## config.mk

```make
export PLATFORM = ihp-sg13g2
export DESIGN_NAME = retospect_bs_loader
export DESIGN_NICKNAME = d
export VERILOG_FILES = /design/src/rtl/retospect_pkg.sv /design/src/rtl/retospect_bs_packer.sv /design/src/rtl/retospect_bs_loader.sv
export SDC_FILE = /design/constraint.sdc
export NUM_CORES = 1
export LEC_CHECK = 0
export ABC_AREA = 1
export ABC_CLOCK_PERIOD_IN_PS = 1220
export BUFFER_PORTS_ARGS = -buffer_cell sg13g2_buf_2
export CORE_MARGIN = 17
export CORE_UTILIZATION = 55
export DETAILED_ROUTE_END_ITERATION = 10
export PLACE_DENSITY = 0.78
export SYNTH_ARGS = -nofsm -noshare
export SYNTH_HDL_FRONTEND = slang
export SYNTH_SLANG_ARGS = --single-unit
```

## constraint.sdc

```tcl
create_clock -name clk -period 1.22 [get_ports clk]
set_input_delay 0.061 -clock clk [delete_from_list [all_inputs] [get_ports clk]]
set_output_delay 0.061 -clock clk [all_outputs]
set_load 0.01 [all_outputs]
```

## src/rtl/retospect_pkg.sv

```systemverilog
// Shared types and sizing helpers for the retospect configuration-chain loader.
package retospect_pkg;

  localparam int unsigned CHAIN_LEN_DEFAULT = 948;

  typedef enum logic [2:0] {
    ST_IDLE  = 3'd0,
    ST_LOAD  = 3'd1,
    ST_FLUSH = 3'd2,
    ST_NN    = 3'd3,
    ST_FIN   = 3'd4
  } state_e;

  // Number of host bytes needed to carry len chain bits.
  function automatic int unsigned BYTES_PER_CHAIN(input int unsigned len);
    return (len + 32'd7) / 32'd8;
  endfunction

endpackage

```

## src/rtl/retospect_bs_packer.sv

```systemverilog
// LSB-first serial-to-byte accumulator with a one-byte output register.
module retospect_bs_packer (
  input  logic       clk,
  input  logic       rst_n,
  input  logic       bit_valid,
  input  logic       bit_in,
  input  logic       flush,
  output logic [7:0] out_data,
  output logic       out_valid,
  input  logic       out_ready,
  output logic       full_c,
  output logic       empty_c
);

  logic [7:0] acc;
  logic [2:0] pk_idx;

  // A new bit issued now would complete a byte that has nowhere to go.
  assign full_c  = out_valid && !out_ready &&
                   ((4'(pk_idx) + 4'(bit_valid)) >= 4'd7);
  assign empty_c = (pk_idx == 3'd0) && !out_valid;

  always_ff @(posedge clk) begin
    if (!rst_n) begin
      acc       <= '0;
      pk_idx    <= '0;
      out_data  <= '0;
      out_valid <= 1'b0;
    end else begin
      if (out_valid && out_ready) out_valid <= 1'b0;
      if (bit_valid) begin
        if (pk_idx == 3'd7) begin
          out_data  <= {bit_in, acc[6:0]};
          out_valid <= 1'b1;
          acc       <= '0;
          pk_idx    <= '0;
        end else begin
          acc[pk_idx] <= bit_in;
          pk_idx      <= pk_idx + 3'd1;
        end
      end else if (flush && (pk_idx != 3'd0) && (!out_valid || out_ready)) begin
        out_data  <= acc;
        out_valid <= 1'b1;
        acc       <= '0;
        pk_idx    <= '0;
      end
    end
  end

endmodule

```

## src/rtl/retospect_bs_loader.sv

```systemverilog
// Shifts a host byte stream into the configuration chain and packs the
// bits leaving the chain into a readback byte stream.
module retospect_bs_loader
  import retospect_pkg::*;
#(
  parameter int unsigned CHAIN_LEN = CHAIN_LEN_DEFAULT,
  parameter bit          PULSE_NN  = 1'b1,
  parameter int unsigned CNT_W     = $clog2(CHAIN_LEN + 1)
) (
  input  logic       clk,
  input  logic       rst_n,
  input  logic       start,
  input  logic [7:0] in_data,
  input  logic       in_valid,
  output logic       in_ready,
  output logic [7:0] out_data,
  output logic       out_valid,
  input  logic       out_ready,
  output logic       config_en,
  output logic       bs_in,
  input  logic       bs_out,
  output logic       nn_pulse,
  output logic       busy,
  output logic       done
);

  localparam int unsigned NBYTES = BYTES_PER_CHAIN(CHAIN_LEN);
  localparam int unsigned BT_W   = $clog2(NBYTES + 1);

  state_e            state, state_nxt;
  logic [7:0]        holder;
  logic              holder_full;
  logic [2:0]        bit_idx;
  logic [BT_W-1:0]   bytes_taken;
  logic [CNT_W-1:0]  bit_cnt;
  logic              pk_full_c, pk_empty_c, pk_flush_c;
  logic              shift_fire_c, last_bit_c, in_hs_c;

  assign in_ready     = (state == ST_LOAD) && !holder_full &&
                        (bytes_taken < BT_W'(NBYTES));
  assign in_hs_c      = in_valid && in_ready;
  assign last_bit_c   = (bit_cnt == CNT_W'(CHAIN_LEN - 1));
  assign shift_fire_c = (state == ST_LOAD) && holder_full && !pk_full_c;
  // Partial byte is flushed only once the final in-flight bit has landed.
  assign pk_flush_c   = (state == ST_FLUSH) && !config_en;

  retospect_bs_packer u_packer (
    .clk       (clk),
    .rst_n     (rst_n),
    .bit_valid (config_en),
    .bit_in    (bs_out),
    .flush     (pk_flush_c),
    .out_data  (out_data),
    .out_valid (out_valid),
    .out_ready (out_ready),
    .full_c    (pk_full_c),
    .empty_c   (pk_empty_c)
  );

  always_ff @(posedge clk) begin
    if (!rst_n) state <= ST_IDLE;
    else        state <= state_nxt;
  end

  always_comb begin
    state_nxt = state;
    case (state)
      ST_IDLE:  if (start) state_nxt = ST_LOAD;
      ST_LOAD:  if (shift_fire_c && last_bit_c) state_nxt = ST_FLUSH;
      ST_FLUSH: if (!config_en && pk_empty_c) state_nxt = PULSE_NN ? ST_NN : ST_FIN;
      ST_NN:    state_nxt = ST_FIN;
      ST_FIN:   state_nxt = ST_IDLE;
      default:  state_nxt = ST_IDLE;
    endcase
  end

  // Datapath and registered outputs.
  always_ff @(posedge clk) begin
    if (!rst_n) begin
      holder      <= '0;
      holder_full <= 1'b0;
      bit_idx     <= '0;
      bytes_taken <= '0;
      bit_cnt     <= '0;
      config_en   <= 1'b0;
      bs_in       <= 1'b0;
      nn_pulse    <= 1'b0;
      busy        <= 1'b0;
      done        <= 1'b0;
    end else begin
      config_en <= shift_fire_c;
      busy      <= (state_nxt != ST_IDLE);
      done      <= (state_nxt == ST_FIN);
      nn_pulse  <= (state_nxt == ST_NN);
      if ((state == ST_IDLE) && start) begin
        holder_full <= 1'b0;
        bit_idx     <= '0;
        bytes_taken <= '0;
        bit_cnt     <= '0;
      end else if (in_hs_c) begin
        holder      <= in_data;
        holder_full <= 1'b1;
        bit_idx     <= '0;
        bytes_taken <= bytes_taken + BT_W'(1);
      end else if (shift_fire_c) begin
        bs_in   <= holder[bit_idx];
        bit_idx <= bit_idx + 3'd1;
        bit_cnt <= bit_cnt + CNT_W'(1);
        if ((bit_idx == 3'd7) || last_bit_c) holder_full <= 1'b0;
      end
    end
  end

endmodule

```

==> reports/qor.yml, run 1 <==
status:
  run_status: "completed"
cts:
  clkTransAtPathRegs_ns: 0.05
  cts_sinks: 55
  cts_tree: "built"
  cts_buffers: 9
  cts-root-buf: "buf_4"
  max-clock-path-buffers: 2
  htree_levels: 3
  cts-hold-fix-buffers: 0
  clock_latency_ns: 0.23
finish:
  finalNetCount: 449
  fillers: 435
  design_area_um2: 5850
  multi_input_area_um2: 1840
  synthToLayoutAreaGrowth_pct: 19.5
  seqCellArea_um2: 2700
  drive_gt1_share_pct: 15.2
  insertedDiodeCount: 0
hold_path:
  hold_path.class: "input pin to flip-flop"
  holdPathStages: 3
power:
  powerDensity_nw_per_um2: 557
  vdd_drop_max_mv: 10.6
  p_leak_nw: 185
floorplan:
  ios: 29
  core_region_area_um2: 8490
  die_width_um: 128
  tap_cells: 0
  fp-row-count: 24
  die_area_um2: 16500
  die_y_um: 128
  start_util_pct: 57.6
grt:
  antenna_found_initial: 0
  track_usage_pct: 6.77
  grt_pass1_vias: 2214
  grt_max_degree: 9
  grt_remaining_overflow: 0
  grt_pass1_wl_um: 12700
timing:
  fin_crit_sh_pct: 93.6
  fin_crit_ns: 1.14
  timing.final.max_slew_violations: 0
  finalSetupViolations: 0
  max_freq_mhz: 875
  hold_viol: 0
  skew_ns: 0.00403
  rsz0062_at_grt: "true"
  setup_tns_ns: 0
  drv_fanout: 0
  max-slew-margin-rel_pct: 88.4
  worst_pin_slew_ns: 0.291
drt:
  dr.max_layer_used: "Metal4"
  ant_nets: 0
  dr_wl_metal3_um: 3210
  metal4_length_um: 206
  wl_um: 8120
  detail_route.vias_per_cell: 5.38
  drt-pass1-iter-count: 4
  routedWlPerCell_um: 18.7
  drt-metal2-wl_um: 4710
  drtIter0Drc: 139
  vias: 2335
  drcViolationCount: 0
critical_path:
  cp_slowest_cell: "dfrbpq_1"
  cp_max_fo: 7
  timing.critical_path.to_type: "flip-flop"
  crit_cells: 8
  cp-start-kind: "flip-flop"
  cp_top_family: "simple AND/OR/NAND/NOR gates"
  worst-path-buf-inv: 2
  cp_common_cell: "nor3_1"
  worstPathCellList: "nand2_2 -> o21ai_1 -> nand2_1 -> nand3_1 -> buf_2 -> buf_1 -> nor3_1 -> nor3_1"
  critPathKind: "flip-flop to flip-flop"
  required_ns: 1.33
  reg2reg_depth: 8
  slowest_delay_ns: 0.23
  arrival_ns: 1.25
flow_run:
  drv_cap: 0
synthesis:
  synth_cell_types: 27
  ys_seq_area_share_pct: 55.0
  yosysTopAreaCellShare_pct: 55.0
  ys_ff_latch: 55
  ys_warn_count: 1
  netlist_area_um2: 4900
  synth_top_cell_by_area: "dfrbpq_1"
  syn_inst: 322
  avgSynthCellArea_um2: 15.2
  synth_area_leaders: "dfrbpq_1 (55%), a21oi_1 (6.3%), nor2_1 (5.9%)"
placed_design:
  postPlaceCellArea_um2: 5620
  portBuffers: 28
  dp_hpwl_um: 6280
  gp_congestion: 0.476
## logic make-up after synthesis
group | synth area share, %
AO/OA/AOI/OAI | 12.6
XOR/XNOR | 0.297
buffers and inverters | 7.60
flip-flops | 55.0
other | 0.148
AND/OR/NAND/NOR | 24.3
## worst min-delay path, stage by stage
cell and delay (ns):
buf_2 0.06, o21ai_1 0.08, a21oi_1 0.03
## registers in the layout, summed over array words and instances (netlist names)
register / cells
bytes_taken: 7
bit_idx: 3
config_en: 1
bit_cnt: 10
holder_full: 1
u_packer.pk_idx: 3
busy: 1
state: 3
u_packer.out_valid: 1
u_packer.out_data: 8
u_packer.acc: 7
nn_pulse: 1
holder: 8
bs_in: 1
## path summary, 6_finish.rpt
kind / startpoint / endpoint / slack, ns
max: bytes_taken[0] / bytes_taken[2] / 0.08
min: in_data[4] / holder[4] / 0.03
max reg2reg: bytes_taken[0] / bytes_taken[2] / 0.08
min reg2reg: u_packer.out_data[5] / u_packer.out_data[5] / 0.29
## routing by layer
metal | vias to the layer above | GRT usage [%]
Metal5 | - | 0
Metal3 | 42 | 9.56
Metal2 | 1029 | 18.4
Metal1 | 1264 | -
Metal4 | 0 | 0.173
## report_power, final
group	switching [mW]	total, mW	internal (mW)
Clock	0.364	0.639	0.275
Combinational	0.0905	0.140	0.0495
Sequential	0.0101	2.48	2.47
Total	0.465	3.26	2.79
## through the flow
step / cells / hold slack, ns / total power [mW] / setup WS (ns) / utilization [%]
3_5_place_dp: 415 / 0.274 / 2.64 / 0.0652 / 66.2
3_3_place_gp: 415 / 0.267 / 2.64 / 0.104 / 66.2
6_report: 434 / 0.0335 / 3.26 / 0.0778 / 68.9
5_1_grt: 434 / 0.0207 / 3.35 / -0.0202 / 68.9
4_1_cts: 425 / 0.0276 / 3.27 / 0.0470 / 67.8
2_1_floorplan: 376 / 0.202 / 2.60 / 0.191 / -
## synthesized netlist by cell type
master / number
inv_4: 1
nor2_2: 2
nor2b_2: 2
a22oi_1: 2
nor4_1: 1
dfrbpq_1: 55
nand3b_1: 2
nor2_1: 40
a21oi_1: 34
buf_8: 2
a221oi_1: 1
buf_2: 2
o21ai_1: 30
nor3_1: 27
nand3_1: 10
nor2b_1: 4
nor3_2: 1
and2_1: 2
nand2_1: 35
buf_1: 4
inv_1: 45
inv_2: 3
xnor2_1: 1
nand2b_1: 4
tiehi: 1
nand4_1: 4
nand2_2: 7
## what timing repair did
| action | 4_1_cts | 5_1_grt |
|---|---|---|
| resized for setup | 0 | 9 |
| endpoints found under the setup margin | 0 | 18 |
| setup buffers | 0 | 9 |
## cells in the final DEF (no fill, tap or decap), types with 3 or more instances in the layout
master and instances:
nor2_2 4, nor2_1 38, nor3_1 26, dfrbpq_1 52, buf_4 9, nand2b_1 4
tiehi 55, nand2_2 8, o21ai_1 30, nor2b_1 4, buf_2 32, a21oi_1 34
nand3_1 10, inv_1 46, inv_2 3, buf_1 22, nand2_1 34, dfrbpq_2 3
nand4_1 4
## final cells by class
type | instances | share of cell area (%)
sequential | 55 | 46.2
timing repair buffer | 56 | 8.50
clock buffer | 9 | 2.23
tie | 55 | 6.82
inverter | 49 | 4.75
clock inverter | 1 | 0.0931
multi-input combinational | 209 | 31.5
Note: power is estimated with default switching activity, not from simulation.
==> run 2, diff against run 1 <==
--- a/config.mk
+++ b/config.mk
@@ -8,7 +8,6 @@
 export ABC_AREA = 1
 export ABC_CLOCK_PERIOD_IN_PS = 1220
 export BUFFER_PORTS_ARGS = -buffer_cell sg13g2_buf_2
-export CORE_MARGIN = 17
 export CORE_UTILIZATION = 55
 export DETAILED_ROUTE_END_ITERATION = 10
 export PLACE_DENSITY = 0.78
==> reports/qor.yml, run 2 (synthesized netlist as in run 1, its figures left out) <==
placed_design:
  gp_congestion: 0.454  # was 0.476
  dp_hpwl_um: 6030  # was 6280 um
  dp_cells: 414  # was 415
  portBuffers: 28  # unchanged
drt:
  drtIter0Drc: 107  # was 139
  ant_nets: 0  # unchanged
  vias: 2227  # was 2335
  drcViolationCount: 0  # unchanged
  routedWlPerCell_um: 18.3  # was 18.7 um
  drt-pass1-iter-count: 4  # unchanged
  detail_route.vias_per_cell: 5.23  # was 5.38
  wl_um: 7780  # was 8120 um
cts:
  clkTransAtPathRegs_ns: 0.05  # about the same
  cts-hold-fix-buffers: 0  # unchanged
  clock_latency_ns: 0.24  # was 0.23 ns
  htree_levels: 3  # unchanged
  cts_tree: "built"  # unchanged
  cts_sinks: 55  # unchanged
  max-clock-path-buffers: 2  # unchanged
  cts-root-buf: "buf_4"  # unchanged
  cts_buffers: 9  # unchanged
grt:
  grt_max_degree: 9  # unchanged
  grt_remaining_overflow: 0  # unchanged
  track_usage_pct: 6.80  # was 6.77%
  grt_pass1_vias: 2214  # unchanged
  grt_pass1_wl_um: 12600  # was 12700 um
  antenna_found_initial: 0  # unchanged
floorplan:
  die_y_um: 129  # was 128 um
  core_region_area_um2: 8530  # was 8490 um^2
  die_area_um2: 16700  # was 16500 um^2
  die_width_um: 129  # was 128 um
  tap_cells: 0  # unchanged
  ios: 29  # unchanged
  start_util_pct: 57.4  # was 57.6%
  fp-row-count: 24  # unchanged
power:
  power_mw: 3.25  # was 3.26 mW
  p_leak_nw: 189  # was 185 nW
  vdd_drop_max_mv: 5.38  # was 10.6 mV
  powerDensity_nw_per_um2: 561  # was 557 nW/um^2
critical_path:
  cp_slowest_cell: "dfrbpq_1"  # unchanged
  cp-start-kind: "flip-flop"  # unchanged
  worst-path-buf-inv: 1  # was 2
  slowest_delay_ns: 0.20  # was 0.23 ns
  arrival_ns: 1.26  # was 1.25 ns
  required_ns: 1.34  # was 1.33 ns
  critPathKind: "flip-flop to flip-flop"  # unchanged
  cp_common_cell: "nor2_1"  # was nor3_1
  worstPathCellList: "nor2_2 -> nand2_2 -> nor2_1 -> nand3_1 -> buf_2 -> nor3_2 -> nor2_1 -> nor2_1"  # was nand2_2 -> o21ai_1 -> nand2_1 -> nand3_1 -> buf_2 -> buf_1 -> nor3_1 -> nor3_1
  cp_top_family: "simple AND/OR/NAND/NOR gates"  # unchanged
  timing.critical_path.to_type: "flip-flop"  # unchanged
  cp_max_fo: 8  # was 7
timing:
  max_freq_mhz: 874  # was 875 MHz
  skew_ns: 0.00717  # was 0.00403 ns
  fin_crit_ns: 1.14  # about the same
  drv_fanout: 0  # unchanged
  hold_viol: 0  # unchanged
  worst_pin_slew_ns: 0.285  # was 0.291 ns
  finalSetupViolations: 0  # unchanged
  max-slew-margin-rel_pct: 88.6  # was 88.4%
  hold_ws_ns: 0.0134  # was 0.0335 ns
  fin_crit_sh_pct: 93.8  # was 93.6%
  timing.final.max_slew_violations: 0  # unchanged
finish:
  drive_gt1_share_pct: 15.5  # was 15.2%
  multi_input_area_um2: 1850  # was 1840 um^2
  insertedDiodeCount: 0  # unchanged
  final_cell_mix: "tiehi (55), dfrbpq_1 (52), inv_1 (46)"  # unchanged
  fin_util_pct: 67.9  # was 68.9%
  seqCellArea_um2: 2700  # unchanged
  fillers: 443  # was 435
  layoutNonFillerInstCount: 426  # was 434
  final_common_cell: "tiehi"  # unchanged
  finalNetCount: 441  # was 449
  largest_reg_flops: 10  # unchanged
  reg_top3: "bit_cnt x10, holder x8, u_packer.out_data x8"  # unchanged
  regMostFlops: "bit_cnt"  # unchanged
  synthToLayoutAreaGrowth_pct: 18.4  # was 19.5%
status:
  run_status: "completed"  # unchanged
flow_run:
  drv_cap: 0  # unchanged
hold_path:
  hold_path.class: "input pin to flip-flop"  # unchanged
[run 2: cell count changes in the layout (fill, tap and decap cells not counted), sizes merged]
cell / change
buf: -8
[run 2: worst paths after layout]
path	to	slack, ns	cells past startpoint	startpoint
worst max register to register	bytes_taken[5]	0.08	8	state[2]
worst max-delay path	bytes_taken[5]	0.08	8	state[2]
worst min register to register	u_packer.out_data[4]	0.29	2	u_packer.out_data[4]
worst min-delay path	nn_pulse	0.01	2	rst_n
[run 2: power by group]
group,internal (mW),switching (mW),total (mW)
Sequential,2.47,0.00997,2.48
Combinational,0.0468,0.0886,0.135
Clock,0.274,0.366,0.640
Total,2.79,0.464,3.25
[run 2: cell type report]
| class | instances | area share (%) |
|---|---|---|
| clock buffers | 9 | 2.25 |
| clock inverters | 1 | 0.0939 |
| inverters | 49 | 4.79 |
| multi-input cells | 209 | 31.9 |
| flip-flops and latches | 55 | 46.6 |
| tie cells | 55 | 6.89 |
| repair buffers | 48 | 7.51 |
[run 2: timing repair]
action | 4_1_cts | 5_1_grt
endpoints found under the setup margin | 0 | 14
setup buffers | 0 | 2
resized for setup | 0 | 9
[run 2: stage by stage]
stage	TNS [ns]	instance area, um^2	setup slack (ns)
global placement	0	5610	0.125
finish	0	5800	0.0757
detailed placement	0	5610	0.0685
CTS	0	5750	0.0499
global route	-0.0853	5800	-0.0361
floorplan	0	5290	0.191
[run 2: layer usage]
layer   global-route usage [%]  vias to the layer above  routed length [um]
Metal4                   0.286                        0                 245
Metal1                       -                     1241                   -
Metal3                    10.6                       41                3280
Metal2                    17.1                      945                4260
Metal5                       0                        -                   0
==> run 3, diff against run 2 <==
--- a/config.mk
+++ b/config.mk
@@ -8,9 +8,9 @@
 export ABC_AREA = 1
 export ABC_CLOCK_PERIOD_IN_PS = 1220
 export BUFFER_PORTS_ARGS = -buffer_cell sg13g2_buf_2
-export CORE_UTILIZATION = 55
+export CORE_UTILIZATION = 58
 export DETAILED_ROUTE_END_ITERATION = 10
-export PLACE_DENSITY = 0.78
+export PLACE_DENSITY = 0.81
 export SYNTH_ARGS = -nofsm -noshare
 export SYNTH_HDL_FRONTEND = slang
 export SYNTH_SLANG_ARGS = --single-unit
==> reports/qor.yml, run 3 (synthesized netlist as in run 1, its figures left out) <==
critical_path:
  required_ns: 1.33  # was 1.34 ns
  cp-start-kind: "flip-flop"  # unchanged
  reg2reg_depth: 8  # unchanged
  cp_max_fo: 8  # unchanged
  critPathKind: "flip-flop to flip-flop"  # unchanged
  rr_startpoint: "bytes_taken[0]"  # was state[2]
  crit_path_end: "holder[1]"  # was bytes_taken[5]
  timing.critical_path.to_type: "flip-flop"  # unchanged
  ff2ff_setup_slack_ns: 0.1  # was 0.08 ns
  critPathLaunch: "bytes_taken[0]"  # was state[2]
  regToRegEndpoint: "holder[1]"  # was bytes_taken[5]
  arrival_ns: 1.23  # was 1.26 ns
timing:
  fin_crit_sh_pct: 92.0  # was 93.8%
  setup_tns_ns: 0  # unchanged
  drv_fanout: 0  # unchanged
  worst_pin_slew_ns: 0.258  # was 0.285 ns
  timing.final.max_slew_violations: 0  # unchanged
  fin_ws_ns: 0.0977  # was 0.0757 ns
  max_freq_mhz: 891  # was 874 MHz
  max-slew-margin-rel_pct: 89.7  # was 88.6%
  rsz0062_at_grt: "true"
  finalSetupViolations: 0  # unchanged
  hold_viol: 0  # unchanged
  hold_ws_ns: 0.0288  # was 0.0134 ns
  skew_ns: 0.00591  # was 0.00717 ns
  fin_crit_ns: 1.12  # was 1.14 ns
placed_design:
  place_ws_ns: 0.0413  # was 0.0685 ns
  dp_hpwl_um: 5820  # was 6030 um
  gp_congestion: 0.454  # about the same
  postPlaceCellArea_um2: 5580  # was 5610 um^2
  dp_cells: 413  # was 414
  portBuffers: 28  # unchanged
power:
  powerDensity_nw_per_um2: 565  # was 561 nW/um^2
  power_mw: 3.25  # about the same
  vdd_drop_max_mv: 4.42  # was 5.38 mV
  p_leak_nw: 152  # was 189 nW
cts:
  htree_levels: 3  # unchanged
  max-clock-path-buffers: 2  # unchanged
  cts-root-buf: "buf_4"  # unchanged
  cts_tree: "built"  # unchanged
  clkTransAtPathRegs_ns: 0.05  # about the same
  cts_buffers: 9  # unchanged
  clock_latency_ns: 0.23  # was 0.24 ns
  cts_sinks: 55  # unchanged
floorplan:
  fp-row-count: 23  # was 24
  core_region_area_um2: 7930  # was 8530 um^2
  die_area_um2: 16100  # was 16700 um^2
  die_width_um: 127  # was 129 um
  tap_cells: 0  # unchanged
  die_y_um: 127  # was 129 um
  ios: 29  # unchanged
  start_util_pct: 61.7  # was 57.4%
drt:
  routedWlPerCell_um: 17.5  # was 18.3 um
  dr_wl_metal3_um: 3290  # was 3280 um
  wl_um: 7430  # was 7780 um
  drt-pass1-iter-count: 4  # unchanged
  ant_nets: 0  # unchanged
  detail_route.vias_per_cell: 5.32  # was 5.23
  metal4_length_um: 157  # was 245 um
  drcViolationCount: 0  # unchanged
  dr.max_layer_used: "Metal4"  # unchanged
  vias: 2256  # was 2227
  drtIter0Drc: 84  # was 107
  drt-metal2-wl_um: 3980  # was 4260 um
finish:
  reg_top3: "bit_cnt x10, holder x8, u_packer.out_data x8"  # unchanged
  regMostFlops: "bit_cnt"  # unchanged
  seqCellArea_um2: 2700  # about the same
  insertedDiodeCount: 0  # unchanged
  largest_reg_flops: 10  # unchanged
  final_common_cell: "tiehi"  # unchanged
  synthToLayoutAreaGrowth_pct: 17.5  # was 18.4%
  multi_input_area_um2: 1830  # was 1850 um^2
  design_area_um2: 5750  # was 5800 um^2
  fin_util_pct: 72.5  # was 67.9%
  final_cell_mix: "tiehi (55), dfrbpq_1 (54), inv_1 (46)"  # was tiehi (55), dfrbpq_1 (52), inv_1 (46)
  layoutNonFillerInstCount: 424  # was 426
  drive_gt1_share_pct: 14.4  # was 15.5%
  fillers: 400  # was 443
  finalNetCount: 439  # was 441
grt:
  antenna_found_initial: 0  # unchanged
  grt_max_degree: 9  # unchanged
  grt_remaining_overflow: 0  # unchanged
  track_usage_pct: 6.85  # was 6.80%
  grt_pass1_wl_um: 12600  # about the same
  grt_pass1_vias: 2316  # was 2214
flow_run:
  drv_cap: 0  # unchanged
status:
  run_status: "completed"  # unchanged
hold_path:
  hold_path.class: "input pin to flip-flop"  # unchanged
-- run 3: cell types whose count changed in the layout (fill, tap and decap cells not counted), moves of 2 or more --
cell | previous run | this run
dfrbpq_1 | 52 | 54
nor3_1 | 24 | 26
buf_1 | 14 | 12
nor3_2 | 4 | 2
dfrbpq_2 | 3 | 1
-- run 3: per-layer routing --
metal   track usage, %  vias up
Metal1               -     1236
Metal2            17.2      980
Metal3            10.9       40
Metal4               0        0
Metal5               0        -
-- run 3: final cells by class --
cell class / count / area share, %
clock buffer: 9 / 2.27
clock inverter: 1 / 0.0947
inverter: 49 / 4.83
multi-input combinational: 209 / 31.8
sequential: 55 / 46.9
tie: 55 / 6.94
timing repair buffer: 46 / 7.16
-- run 3: worst max-delay path: stages, from the launching register on --
cell and delay, ns:
dfrbpq_1 0.21, nand2_1 0.10, o21ai_1 0.13, nand2_1 0.09
nand3_1 0.07, buf_4 0.13, buf_4 0.12, o21ai_1 0.07
a21oi_1 0.07
-- run 3: worst min-delay path by stage --
stage | start | end | slack [ns] | cells past startpoint
floorplan | in_data[0] | holder[0] | 0.20 | 2
CTS | in_data[4] | holder[4] | 0.02 | 3
global placement | rst_n | nn_pulse | 0.26 | 2
finish | rst_n | nn_pulse | 0.03 | 2
global route | in_data[4] | holder[4] | 0.01 | 3
detailed placement | rst_n | nn_pulse | 0.27 | 2
-- run 3: timing repair --
item                                    CTS  global route
setup buffers                             0             1
endpoints found under the hold margin     0             0
endpoints found under the setup margin    0            11
gates resized for setup                   0             7
hold buffers                              0             0
-- run 3: report_power, final --
| part | internal [mW] | total, mW | switching [mW] |
|---|---|---|---|
| clock network | 0.275 | 0.638 | 0.364 |
| registers | 2.47 | 2.48 | 0.00919 |
| logic | 0.0474 | 0.136 | 0.0887 |
| total | 2.79 | 3.25 | 0.462 |
